### config.mk
export PLATFORM = asap7
export DESIGN_NAME = adc_sample_conditioner_flat
export DESIGN_NICKNAME = d
export VERILOG_FILES = /design/src/rtl/adc_sample_conditioner_if.sv /design/src/rtl/adc_sample_conditioner.sv /design/src/flat_wrapper.sv
export SDC_FILE = /design/constraint.sdc
export NUM_CORES = 1
export LEC_CHECK = 0
export BUFFER_PORTS_ARGS = -buffer_cell BUFx2_ASAP7_75t_R
export CORE_MARGIN = 1
export CORE_UTILIZATION = 57
export CORNER = TC
export CTS_CLUSTER_DIAMETER = 40
export CTS_CLUSTER_SIZE = 16
export DETAILED_ROUTE_END_ITERATION = 10
export PLACE_DENSITY = 0.8
export SLEW_MARGIN = 15
export SYNTH_ARGS = -nofsm -noshare
export SYNTH_HDL_FRONTEND = slang
export SYNTH_SLANG_ARGS = --single-unit
### constraint.sdc
# times in ps, capacitances in fF
create_clock -name clk -period 870 [get_ports clk]
set_clock_uncertainty 10 [all_clocks]
set_input_delay 174 -clock clk [delete_from_list [all_inputs] [get_ports clk]]
set_output_delay 174 -clock clk [all_outputs]
set_load 0.5 [all_outputs]
### src/rtl/adc_sample_conditioner_if.sv
// adc_sample_conditioner_if
// Bundles the XADC conversion result bus and the conditioned rail outputs.
//   do_in/channel_in/drdy_in : conversion result, channel address, valid strobe
//   volt_out/volt_other      : filtered 5V / sharing-rail averages
//   drdy_out/drdy_other      : one-cycle update strobes for the averages
//   spike_flag               : one-cycle pulse when a sample was rejected
interface adc_sample_conditioner_if;
  logic [15:0] do_in;
  logic [4:0]  channel_in;
  logic        drdy_in;
  logic [11:0] volt_out;
  logic [11:0] volt_other;
  logic        drdy_out;
  logic        drdy_other;
  logic        spike_flag;

  modport master (
    output do_in, channel_in, drdy_in,
    input  volt_out, volt_other, drdy_out, drdy_other, spike_flag
  );

  modport slave (
    input  do_in, channel_in, drdy_in,
    output volt_out, volt_other, drdy_out, drdy_other, spike_flag
  );
endinterface

### src/rtl/adc_sample_conditioner.sv
// adc_sample_conditioner
// Two-rail XADC sample conditioner: 4-tap moving average per channel with
// spike rejection (rejected samples replaced by the current average, bounded
// number of consecutive rejections so a real step still passes through).
//   clk      : system clock, rising edge
//   reset_in : synchronous active-high reset
//   bus      : adc_sample_conditioner_if.slave (sample in, averages/strobes out)
// Latency: sample cycle N -> spike decision at edge N+1 -> commit/strobe at N+2.

// Per-channel averaging state. Exposes its next-state values so a sample in
// the check stage sees the effect of the sample committing on the same edge.
module adc_sc_chan #(
  parameter int W  = 12,
  parameter int SW = 14
) (
  input  logic         clk,
  input  logic         reset_in,
  input  logic         wr_en_i,
  input  logic [W-1:0] wr_val_i,
  input  logic [1:0]   wr_rej_i,
  output logic         primed_o,
  output logic [W-1:0] avg_o,
  output logic [1:0]   rej_o
);
  typedef enum logic [1:0] {PRIME, TRACK, SUSPECT} state_t;

  state_t          state_q, state_d;
  logic [W-1:0]    buf_q [4];
  logic [1:0]      ptr_q;
  logic [SW-1:0]   sum_q, sum_d;
  logic [2:0]      fill_q;
  logic [1:0]      rej_q, rej_d;
  logic [W-1:0]    oldest;

  always_comb begin
    // Unfilled slots contribute nothing to the running sum.
    oldest  = (fill_q == 3'd4) ? buf_q[ptr_q] : '0;
    sum_d   = sum_q;
    rej_d   = rej_q;
    state_d = state_q;
    if (wr_en_i) begin
      sum_d = sum_q + SW'(wr_val_i) - SW'(oldest);
      rej_d = wr_rej_i;
      case (state_q)
        PRIME:   if (fill_q == 3'd3) state_d = TRACK;
        TRACK:   if (wr_rej_i != 2'd0) state_d = SUSPECT;
        default: if (wr_rej_i == 2'd0) state_d = TRACK;
      endcase
    end
  end

  assign primed_o = (state_d != PRIME);
  assign avg_o    = sum_d[SW-1:2];
  assign rej_o    = rej_d;

  always_ff @(posedge clk) begin
    if (reset_in) begin
      for (int i = 0; i < 4; i++) buf_q[i] <= '0;
      ptr_q   <= '0;
      sum_q   <= '0;
      fill_q  <= '0;
      rej_q   <= '0;
      state_q <= PRIME;
    end else begin
      if (wr_en_i) begin
        buf_q[ptr_q] <= wr_val_i;
        ptr_q        <= ptr_q + 2'd1;
        if (fill_q != 3'd4) fill_q <= fill_q + 3'd1;
      end
      sum_q   <= sum_d;
      rej_q   <= rej_d;
      state_q <= state_d;
    end
  end
endmodule

module adc_sample_conditioner #(
  parameter logic [4:0]  CH_5V       = 5'h10,
  parameter logic [4:0]  CH_OTHER    = 5'h11,
  parameter logic [11:0] SPIKE_LIMIT = 12'd300,
  parameter logic [1:0]  MAX_REJECT  = 2'd2
) (
  input  logic                     clk,
  input  logic                     reset_in,
  adc_sample_conditioner_if.slave  bus
);
  localparam int NCH = 2;
  localparam int W   = 12;

  logic [NCH-1:0]        hit;
  logic                  cur;
  logic [W-1:0]          smp;
  logic                  unused_nib;
  logic [NCH-1:0]        wr_en, primed_d;
  logic [NCH-1:0][W-1:0] avg_d;
  logic [NCH-1:0][1:0]   rej_d;

  // check stage
  logic                  s1_vld_q, s1_ch_q, s1_spk_q;
  logic [W-1:0]          s1_val_q;
  logic [1:0]            s1_rej_q;
  logic [W-1:0]          avg_c, diff, val_d;
  logic [1:0]            rej_n;
  logic                  spk_d;

  // outputs
  logic [NCH-1:0]        stb_q;
  logic [NCH-1:0][W-1:0] volt_q;
  logic                  spike_q;

  assign smp        = bus.do_in[15:4];
  assign unused_nib = ^bus.do_in[3:0];
  assign hit[0]     = bus.drdy_in && (bus.channel_in == CH_5V);
  assign hit[1]     = bus.drdy_in && (bus.channel_in == CH_OTHER);
  assign cur        = !hit[0];

  genvar c;
  generate
    for (c = 0; c < NCH; c++) begin : g_ch
      assign wr_en[c] = s1_vld_q && (s1_ch_q == 1'(c));
      adc_sc_chan #(.W(W), .SW(14)) u_chan (
        .clk      (clk),
        .reset_in (reset_in),
        .wr_en_i  (wr_en[c]),
        .wr_val_i (s1_val_q),
        .wr_rej_i (s1_rej_q),
        .primed_o (primed_d[c]),
        .avg_o    (avg_d[c]),
        .rej_o    (rej_d[c])
      );
    end
  endgenerate

  // Spike decision against forwarded (post-commit) channel state. Once the
  // reject budget is spent the out-of-limit sample is taken as-is and the
  // counter clears, same as an in-limit sample.
  always_comb begin
    avg_c = avg_d[cur];
    diff  = (smp >= avg_c) ? (smp - avg_c) : (avg_c - smp);
    val_d = smp;
    rej_n = '0;
    spk_d = 1'b0;
    if (primed_d[cur] && (diff > SPIKE_LIMIT) && (rej_d[cur] != MAX_REJECT)) begin
      val_d = avg_c;
      rej_n = rej_d[cur] + 2'd1;
      spk_d = 1'b1;
    end
  end

  always_ff @(posedge clk) begin
    if (reset_in) begin
      s1_vld_q <= 1'b0;
      s1_ch_q  <= 1'b0;
      s1_val_q <= '0;
      s1_rej_q <= '0;
      s1_spk_q <= 1'b0;
      stb_q    <= '0;
      volt_q   <= '0;
      spike_q  <= 1'b0;
    end else begin
      s1_vld_q <= |hit;
      s1_ch_q  <= cur;
      s1_val_q <= val_d;
      s1_rej_q <= rej_n;
      s1_spk_q <= spk_d;
      spike_q  <= s1_vld_q && s1_spk_q;
      for (int i = 0; i < NCH; i++) begin
        // Strobe only once the channel holds four samples.
        stb_q[i] <= wr_en[i] && primed_d[i];
        if (wr_en[i] && primed_d[i]) volt_q[i] <= avg_d[i];
      end
    end
  end

  assign bus.volt_out   = volt_q[0];
  assign bus.volt_other = volt_q[1];
  assign bus.drdy_out   = stb_q[0];
  assign bus.drdy_other = stb_q[1];
  assign bus.spike_flag = spike_q;
endmodule

### src/flat_wrapper.sv
// flat-port wrapper written by rule: the top's interface ports become plain ports
module adc_sample_conditioner_flat 
#(
  parameter logic [4:0]  CH_5V       = 5'h10,
  parameter logic [4:0]  CH_OTHER    = 5'h11,
  parameter logic [11:0] SPIKE_LIMIT = 12'd300,
  parameter logic [1:0]  MAX_REJECT  = 2'd2
)
  (clk, reset_in, bus_do_in, bus_channel_in, bus_drdy_in, bus_volt_out, bus_volt_other, bus_drdy_out, bus_drdy_other, bus_spike_flag);
  adc_sample_conditioner_if bus_i ();
  input  logic clk;
  input  logic reset_in;
  input wire logic [$bits(bus_i.do_in)-1:0] bus_do_in;
  input wire logic [$bits(bus_i.channel_in)-1:0] bus_channel_in;
  input wire logic [$bits(bus_i.drdy_in)-1:0] bus_drdy_in;
  output wire logic [$bits(bus_i.volt_out)-1:0] bus_volt_out;
  output wire logic [$bits(bus_i.volt_other)-1:0] bus_volt_other;
  output wire logic [$bits(bus_i.drdy_out)-1:0] bus_drdy_out;
  output wire logic [$bits(bus_i.drdy_other)-1:0] bus_drdy_other;
  output wire logic [$bits(bus_i.spike_flag)-1:0] bus_spike_flag;
  assign bus_i.do_in = bus_do_in;
  assign bus_i.channel_in = bus_channel_in;
  assign bus_i.drdy_in = bus_drdy_in;
  assign bus_volt_out = bus_i.volt_out;
  assign bus_volt_other = bus_i.volt_other;
  assign bus_drdy_out = bus_i.drdy_out;
  assign bus_drdy_other = bus_i.drdy_other;
  assign bus_spike_flag = bus_i.spike_flag;
  adc_sample_conditioner #(.CH_5V(CH_5V), .CH_OTHER(CH_OTHER), .SPIKE_LIMIT(SPIKE_LIMIT), .MAX_REJECT(MAX_REJECT)) u_core (.clk(clk), .reset_in(reset_in), .bus(bus_i));
endmodule
==> impl_metrics.toml, run 1 <==
[finish]
drive_gt1_share_pct = 37.41
final_cell_area_um2 = 208.2
layout_common_cells = "188 x DFFHQNx1, 157 x INVx1, 126 x OR3x1"
diodes = 0
fin_cells = 1722
final_common_cell = "DFFHQNx1"
area_growth_syn_to_layout_pct = 9.525
nNetsFinal = 1623

[worst_setup_path]
path_delay_family = "compound AO/OA/AOI/OAI gates"
crit_path_cell_trace = "BUFx12f, NAND2x2, OA211x2, OAI21x1, FAx1, BUFx3, OA211x2, OA211x2, OR5x1, OAI21x1, AO21x1, XNOR2x2, AOI211x1, NOR3x1, OR4x1, OAI21x1, BUFx3, AO21x1, XNOR2x2, AOI211x1, BUFx3, OA211x2, AO211x2"
cp_max_fo = 7
worstRegToRegCells = 23
cp-start-kind = "register"
worstSetupEndpointType = "register"
crit_type = "reg -> reg"
required_ps = 934
crit_top_cell = "OA211x2"
cp.buffers_inverters = 4
arrival_ps = 933
critPathMaxStageDelay_ps = 84
critPathSlowestCell = "DFFHQNx2"
r2r_slack_ps = 0.9
reg2reg_to = "u_core.s1_val_q[7]$_SDFF_PP0_"

[clock_tree]
cts_sinks = 190
cts.path.max_buffers = 2
ctsHoldBuffers = 0
htreeDepth = 4
path_clk_slew_ps = 19
cts_buffers = 17
clockRootBuffer = "BUFx4"
tritoncts = "done"
clock_latency_ps = 90

[floorplanning]
rows = 67
die_height_um = 20.26
core_um2 = 329.2
initial_utilization_pct = 57.75
pin_count = 51
die_w_um = 20.26
die_area_um2 = 410.5

[grt]
grt_overflow = 0
grtUsageTotal_pct = 11.96
grt_pass1_wl_mm = 6.312
first_global_vias = 12300
grt_max_degree = 73

[sta]
finalHoldViolCount = 0
setup_viol = 0
tightest_slew_ps = 198.3
hold-worst-slack_ps = 42.17
drv_slew = 0
fin_tns_setup_ps = 0
grt_setup_unrepaired = "yes"
min_period_over_period_pct = 99.90
max_freq_mhz = 1151
relSlewSlack_pct = 38.04
period_needed_ps = 869.1

[drt]
avgRoutedWirePerCell_um = 2.382
m3_length_mm = 2.055
dr_wl_m4_um = 463
routed_via_density = 8.139
drt_iter0_markers = 419
wirelength_mm = 4.101
wl_m2_mm = 1.502
drcViolationCount = 0
vias = 14020
ant_nets = 0
dr.pass1.iters = 4

[power]
irDropWorstVdd_uv = 1693
power.density_nw_per_um2 = 3182
p_total_w = 0.0006626
leakagePower_nw = 202.0

[synthesis]
synth_nets = 1549
async_flop_share_pct = 0
synth_top_area_share_pct = 29.14
netlist_area_um2 = 190.1
synth_seq_cells = 190
syn_avg_cell_area_um2 = 0.1267
ys_types = 42
synth_ff_type = "DFFHQNx1"
seq_area_frac_synth_pct = 29.14
netlist_top_cells_area = "DFFHQNx1 29%, OA211x2 7.4%, OAI21x1 7.2%"
synth_largest_area_cell = "DFFHQNx1"
syn_inst = 1501
yosys_warnings = 1

[place]
gp_congestion = 0.6034
placed_area_um2 = 196.9
placed_cells = 1653
dp_hpwl_mm = 2.988
portBuffers = 46

[flow_run]
maxCapViolCount = 0

[run_status]
status = "finished, final reports clean"

[min_path]
worst_hold_path.num_cells = 1
hold-path-endpoint = "u_core.g_ch[0].u_chan.buf_q[3][10]$_DFFE_PP_"
hp-start = "u_core.g_ch[0].u_chan.buf_q[3][10]$_DFFE_PP_"
hp-class = "reg -> reg"
-- metal layers --
layer | vias to the layer above | part of all wire [%] | GRT usage, %
M6 | 0 | 0.073 | 0
M4 | 57 | 11 | 2.515
M7 | - | 0 | 0
M5 | 2 | 1.9 | 2.108
M1 | 5338 | - | -
M2 | 7668 | 37 | 28.50
M3 | 951 | 50 | 24.73
-- cells in the mapped netlist (24+ instances only) --
master and number:
AO21x1 60, OA211x2 120, AND2x2 61, INVx1 159
DFFHQNx1 190, OAI21x1 117, NAND2x1 112, FAx1 24
XNOR2x2 48, BUFx2 99, NOR2x1 25, OA21x2 44
AOI21x1 24, OR3x1 126, AND3x1 64, OR2x2 32
XOR2x2 24
-- sequential cells by signal (all words and copies together) (netlist names), 2 cells and up, named ones only --
name	flops
u_core.bus.volt_out	12
u_core.g_ch.u_chan.sum_q	28
u_core.stb_q	2
u_core.s1_val_q	12
u_core.bus.volt_other	12
u_core.g_ch.u_chan.ptr_q	4
u_core.g_ch.u_chan.rej_q	4
u_core.g_ch.u_chan.state_q	4
u_core.s1_rej_q	2
u_core.g_ch.u_chan.fill_q	6
u_core.g_ch.u_chan.buf_q	96
-- report_power, final --
part | switching (W) | leakage (nW) | total (W) | internal (W)
Clock | 0.000113 | 10.0 | 0.000254 | 0.000141
Sequential | 0.00000212 | 41.8 | 0.000262 | 0.000260
Combinational | 0.0000778 | 150 | 0.000147 | 0.0000690
-- how the worst max path moves through the flow --
stage / from / depth (start not counted) / end / slack [ps]
2_1_floorplan: register / 23 / u_core.s1_val_q[2]$_SDFF_PP0_ / 0.2
3_3_place_gp: register / 22 / u_core.s1_val_q[9]$_SDFF_PP0_ / -20
3_5_place_dp: u_core.g_ch[0].u_chan.fill_q[2]$_SDFFE_PP0P_ / 22 / u_core.s1_val_q[11]$_SDFF_PP0_ / -32
4_1_cts: register / 23 / u_core.s1_val_q[10]$_SDFF_PP0_ / 2
5_1_grt: register / 23 / u_core.s1_val_q[10]$_SDFF_PP0_ / -14
6_report: register / 23 / u_core.s1_val_q[7]$_SDFF_PP0_ / 0.9
-- kinds of logic after synthesis --
family / count (synthesis) / synth area share, %
xor+xnor: 74 / 6.258
fa+ha+maj: 47 / 4.164
simple gates: 464 / 22.30
buf+inv: 265 / 7.869
flops: 190 / 29.14
compound gates: 461 / 30.26
-- final cells by class --
type                       count  area (um2)
fill                        1584       121.0
timing repair buffer         160       14.55
multi-input combinational   1046       120.0
sequential                   190       55.43
clock buffer                  22       5.322
inverter                     160       7.042
tap                          134       3.907
clock inverter                10       1.939
-- timing repair --
action                                  CTS  global route
gates resized for setup                   1            11
cloned                                    0             4
pin swaps                                 4            51
endpoints found under the setup margin   15            15
setup buffers                             7            26
-- through the flow --
stage	util [%]	worst slack, ps
floorplan	-	0.1762
global placement	59.82	-20.43
detailed placement	59.82	-31.97
CTS	62.25	1.561
global route	63.25	-13.91
finish	63.25	0.8871
No activity file was read; power rests on OpenSTA's default activity.
==> inputs of run 2 (changes only) <==
Settings changed: CORE_ASPECT_RATIO set to 0.9, GPL_TIMING_DRIVEN set to 0.
==> run 2 against run 1 <==
The run now ends with negative setup slack unresolved. Final cell count increased by 4.1%. Count of clock-buffer cells in the layout fell by 2. Maximum frequency is 1.3% lower. Sequential share of layout area fell by 0.60 points. Critical endpoint is now u_core.s1_val_q[6]$_SDFF_PP0_. Design area rose by 2.3%. Hold slack improved by 1.6 ps. Non-clock buffer count rose by 80.
==> impl_metrics.toml, run 2 (synthesized netlist as in run 1, its figures left out) <==
[min_path]
hp-class = "reg -> reg"
hold-path-endpoint = "u_core.g_ch[0].u_chan.buf_q[3][4]$_DFFE_PP_"
hp-start = "u_core.g_ch[0].u_chan.buf_q[3][4]$_DFFE_PP_"
worst_hold_path.num_cells = 1

[sta]
setup_viol = 15
min_period_over_period_pct = 101.2
max_freq_mhz = 1136
relSlewSlack_pct = 63.81
finalHoldViolCount = 0
grt_setup_unrepaired = "yes"
hold-worst-slack_ps = 43.81
setup_ws_ps = -10.12
period_needed_ps = 880.1
drv_slew = 0
tightest_slew_ps = 115.8

[clock_tree]
tritoncts = "done"
path_clk_slew_ps = 20
cts_sinks = 190
cts_buffers = 17
clock_latency_ps = 90
cts.path.max_buffers = 2
ctsHoldBuffers = 0
htreeDepth = 4
clockRootBuffer = "BUFx4"

[drt]
ant_nets = 0
drt_iter0_markers = 319
dr.pass1.iters = 5
drcViolationCount = 0
avgRoutedWirePerCell_um = 2.653
routed_via_density = 8.362
vias = 14980
wirelength_mm = 4.755

[worst_setup_path]
cp_max_fo = 8
required_ps = 935
crit_type = "reg -> reg"
worstRegToRegCells = 23
cp-start-kind = "register"
r2r_slack_ps = -10
reg2reg_to = "u_core.s1_val_q[6]$_SDFF_PP0_"
arrival_ps = 945
worstSetupEndpointType = "register"

[grt]
grtUsageTotal_pct = 13.72
grt_max_degree = 18
grt_overflow = 0
first_global_vias = 13200
grt_pass1_wl_mm = 7.060

[power]
irDropWorstVdd_uv = 1578
leakagePower_nw = 208.8
power.density_nw_per_um2 = 2995

[run_status]
failed_checks = "negative setup slack"
status = "finished, violations left"

[floorplanning]
die_area_um2 = 410.7
die_w_um = 21.25
core_um2 = 327.0
die_height_um = 19.33
rows = 63
pin_count = 51
initial_utilization_pct = 58.14

[flow_run]
maxCapViolCount = 0

[finish]
finish.utilization_pct = 65.12
multi_input_area_um2 = 120.3
area_growth_syn_to_layout_pct = 12.01
fill_cells = 1532
largest_reg_flops = 96
final_common_cell = "DFFHQNx1"
seq_area_um2 = 55.40
diodes = 0
top_register = "u_core.g_ch.u_chan.buf_q"
nNetsFinal = 1703
fin_cells = 1792
drive_gt1_share_pct = 40.52
reg_top3 = "u_core.g_ch.u_chan.buf_q (96), u_core.g_ch.u_chan.sum_q (28)"
layout_common_cells = "190 x DFFHQNx1, 158 x INVx1, 126 x BUFx2, 126 x OR3x1, 120 x OA211x2"

[place]
gp_congestion = 0.6356
dp_hpwl_mm = 3.492
placed_cells = 1668
portBuffers = 41
[run 2: through the flow]
stage / TNS [ps] / setup slack, ps / total power, W / area, um2
floorplan: 0 / 0.1762 / 0.0003881 / 190.3
global placement: -1067 / -79.05 / 0.0004060 / 196.9
detailed placement: -1233 / -90.86 / 0.0004071 / 196.9
CTS: 0 / 0.1666 / 0.0006267 / 209.1
global route: -318.9 / -24.99 / 0.0006486 / 212.9
finish: -96.16 / -10.12 / 0.0006378 / 212.9
[run 2: worst max-delay path by stage]
stage / start / endpoint / slack (ps) / depth (start not counted)
3_5_place_dp: register / u_core.s1_val_q[9]$_SDFF_PP0_ / -91 / 23
6_report: register / u_core.s1_val_q[6]$_SDFF_PP0_ / -10 / 23
2_1_floorplan: register / u_core.s1_val_q[2]$_SDFF_PP0_ / 0.2 / 23
5_1_grt: register / u_core.s1_val_q[3]$_SDFF_PP0_ / -25 / 23
4_1_cts: register / u_core.s1_val_q[3]$_SDFF_PP0_ / 0.2 / 26
3_3_place_gp: register / u_core.s1_val_q[9]$_SDFF_PP0_ / -79 / 23
[run 2: routing by layer]
metal	up-vias	routed length, um	global-route usage [%]
M4	119	753	4.993
M2	8135	1616	31.93
M5	2	102	2.395
M3	1233	2282	27.39
M7	-	0	0
M1	5495	-	-
M6	0	1	0
[run 2: worst max-delay path, cell delays in order, from the launching register on]
cell	delay (ps)
DFFHQNx1	68
BUFx6f	29
BUFx12f	21
NAND2x1	8
OA211x2	35
OAI21x1	22
FAx1	85
XOR2x2	57
NAND2x1	14
OR5x1	63
OAI21x1	28
AO21x1	24
XNOR2x2	39
BUFx3	24
AO211x2	32
AO21x1	27
AOI22x1	26
OAI21x1	38
OR3x1	37
OA211x2	36
OA211x2	46
OAI21x1	22
BUFx3	34
AO211x2	30
[run 2: report_power, final]
part / internal [W] / switching [W]
clock: 0.000113 / 0.000108
sequential: 0.000260 / 0.000000785
combinational: 0.0000725 / 0.0000833
total: 0.000446 / 0.000192
[run 2: area by class of cell]
class | instances | area share [%]
multi-input combinational | 1046 | 56.47
sequential | 190 | 26.02
timing repair buffer | 137 | 5.436
buffer | 103 | 4.074
inverter | 160 | 3.300
clock buffer | 20 | 2.047
tap | 126 | 1.725
clock inverter | 10 | 0.9243
[run 2: repair_timing]
action / CTS / global route
pin swaps: 33 / 48
setup buffers: 56 / 37
gates resized for setup: 25 / 15
endpoints found under the setup margin: 15 / 15
hold endpoints to repair: 0 / 0
gates cloned: 1 / 2
==> inputs of run 3 (changes only) <==
Settings changed: PLACE_DENSITY 0.8 to 0.79, SLEW_MARGIN 15 to not set.
==> run 3 against run 2 <==
The run still ends with negative setup slack unresolved. Total power fell by 1.9%. Die area did not move. Utilization fell by 0.50 points. First-iteration DRC count rose by 32%. Non-clock buffer count fell by 17. Routed wire length fell by 2.4%. Register-to-register slack got worse by 4 ps. Setup slack got worse by 3.9 ps. Via count fell by 1.6%.
==> impl_metrics.toml, run 3 (synthesized netlist as in run 1, its figures left out) <==
[finish]
top_register = "u_core.g_ch.u_chan.buf_q"
nNetsFinal = 1687
layout_common_cells = "190 x DFFHQNx1, 159 x INVx1, 127 x BUFx2"
fill_cells = 1594
diodes = 0
final_common_cell = "DFFHQNx1"
drive_gt1_share_pct = 39.71
reg_top3 = "u_core.g_ch.u_chan.buf_q (96), u_core.g_ch.u_chan.sum_q (28)"
area_growth_syn_to_layout_pct = 11.14
largest_reg_flops = 96

[worst_setup_path]
cp_max_fo = 8
crit_type = "reg -> reg"
worstSetupEndpointType = "register"
required_ps = 933
arrival_ps = 947
cp-start-kind = "register"
critPathSlowestCell = "FAx1"
critPathMaxStageDelay_ps = 71

[min_path]
hp-start = "u_core.g_ch[0].u_chan.buf_q[3][11]$_DFFE_PP_"
hp-class = "reg -> reg"

[clock_tree]
clock_latency_ps = 90
htreeDepth = 4
cts.path.max_buffers = 2
cts_buffers = 17
clockRootBuffer = "BUFx4"
cts_sinks = 190
tritoncts = "done"
path_clk_slew_ps = 20

[sta]
min_period_over_period_pct = 101.6
drv_slew = 0
tightest_slew_ps = 129.4
grt_setup_unrepaired = "yes"
period_needed_ps = 884.1
finalHoldViolCount = 0
setup_ws_ps = -14.06
relSlewSlack_pct = 59.58
hold-worst-slack_ps = 42.82
max_freq_mhz = 1131
setup_viol = 15
fin_tns_setup_ps = -152.6

[place]
portBuffers = 41
gp_congestion = 0.6245
place_ws_ps = -91.78
dp_hpwl_mm = 3.454

[drt]
drcViolationCount = 0
m3_length_mm = 2.212
dr_wl_m4_um = 731
ant_nets = 0
dr.pass1.iters = 4
wirelength_mm = 4.639
drt_iter0_markers = 422
top_layer_used = "M6"
routed_via_density = 8.294
wl_m2_mm = 1.553
vias = 14750
avgRoutedWirePerCell_um = 2.609

[run_status]
failed_checks = "negative setup slack"
status = "finished, violations left"

[floorplanning]
initial_utilization_pct = 58.14
rows = 63
core_um2 = 327.0
pin_count = 51
die_w_um = 21.25
die_height_um = 19.33
die_area_um2 = 410.7

[power]
irDropWorstVdd_uv = 1732
p_total_w = 0.0006256
leakagePower_nw = 205.6
power.density_nw_per_um2 = 2961

[grt]
grtUsageTotal_pct = 13.58
first_global_vias = 13160
grt_pass1_wl_mm = 6.999
grt_overflow = 0
grt_max_degree = 21

[flow_run]
maxCapViolCount = 0
[run 3: what timing repair did]
item / in CTS / in global routing
pin swaps: 37 / 36
gates resized for setup: 23 / 8
setup buffers: 63 / 13
hold buffers: 0 / 0
endpoints found under the setup margin: 15 / 15
cloned: 3 / 0
[run 3: worst paths after layout]
kind	endpoint	slack [ps]	depth (start not counted)
setup / recovery	u_core.s1_val_q[6]$_SDFF_PP0_	-14	26
hold reg to reg	u_core.g_ch[0].u_chan.buf_q[3][11]$_DFFE_PP_	43	1
setup reg to reg	u_core.s1_val_q[6]$_SDFF_PP0_	-14	26
hold / removal	u_core.g_ch[0].u_chan.buf_q[3][11]$_DFFE_PP_	43	1
[run 3: where the power goes]
group          internal [W]  total, W  switching, W
combinational     0.0000689  0.000151     0.0000817
clock             0.0000950  0.000214      0.000120
sequential         0.000260  0.000260   0.000000782
[run 3: cell type report]
cell class                 instances  area, um2  share of cell area (%)
tap                              126      3.674                   1.739
buffer                           104      8.661                   4.099
inverter                         160      7.013                   3.319
timing repair buffer             119      10.05                   4.754
multi-input combinational       1047      120.2                   56.87
clock inverter                    15      2.974                   1.408
clock buffer                      17      3.368                   1.594
sequential                       190      55.40                   26.22
[run 3: metal layers]
| layer | global-route usage, % | up-vias |
|---|---|---|
| M7 | 0 | - |
| M4 | 6.282 | 112 |
| M3 | 27.13 | 1203 |
| M2 | 29.59 | 7959 |
| M5 | 2.885 | 8 |
| M1 | - | 5465 |
| M6 | 0.5732 | 0 |
[run 3: stage by stage]
step | cells | area, um2 | util, %
after floorplan | 1501 | 190.3 | -
after global placement | 1668 | 196.9 | 60.22
after detailed placement | 1668 | 196.9 | 60.22
after CTS | 1765 | 209.8 | 64.17
after global routing | 1778 | 211.3 | 64.62
final | 1778 | 211.3 | 64.62
[run 3: worst max-delay path: cells and delay by family (launching register included)]
kind	cells	cell delay [ps]
AOI/OAI and AO/OA	12	336
xor gates and xnor gates	2	69
adders and majority gates	1	71
buffers and inverters	7	180
DFF	1	61
and+or+nand+nor	4	130
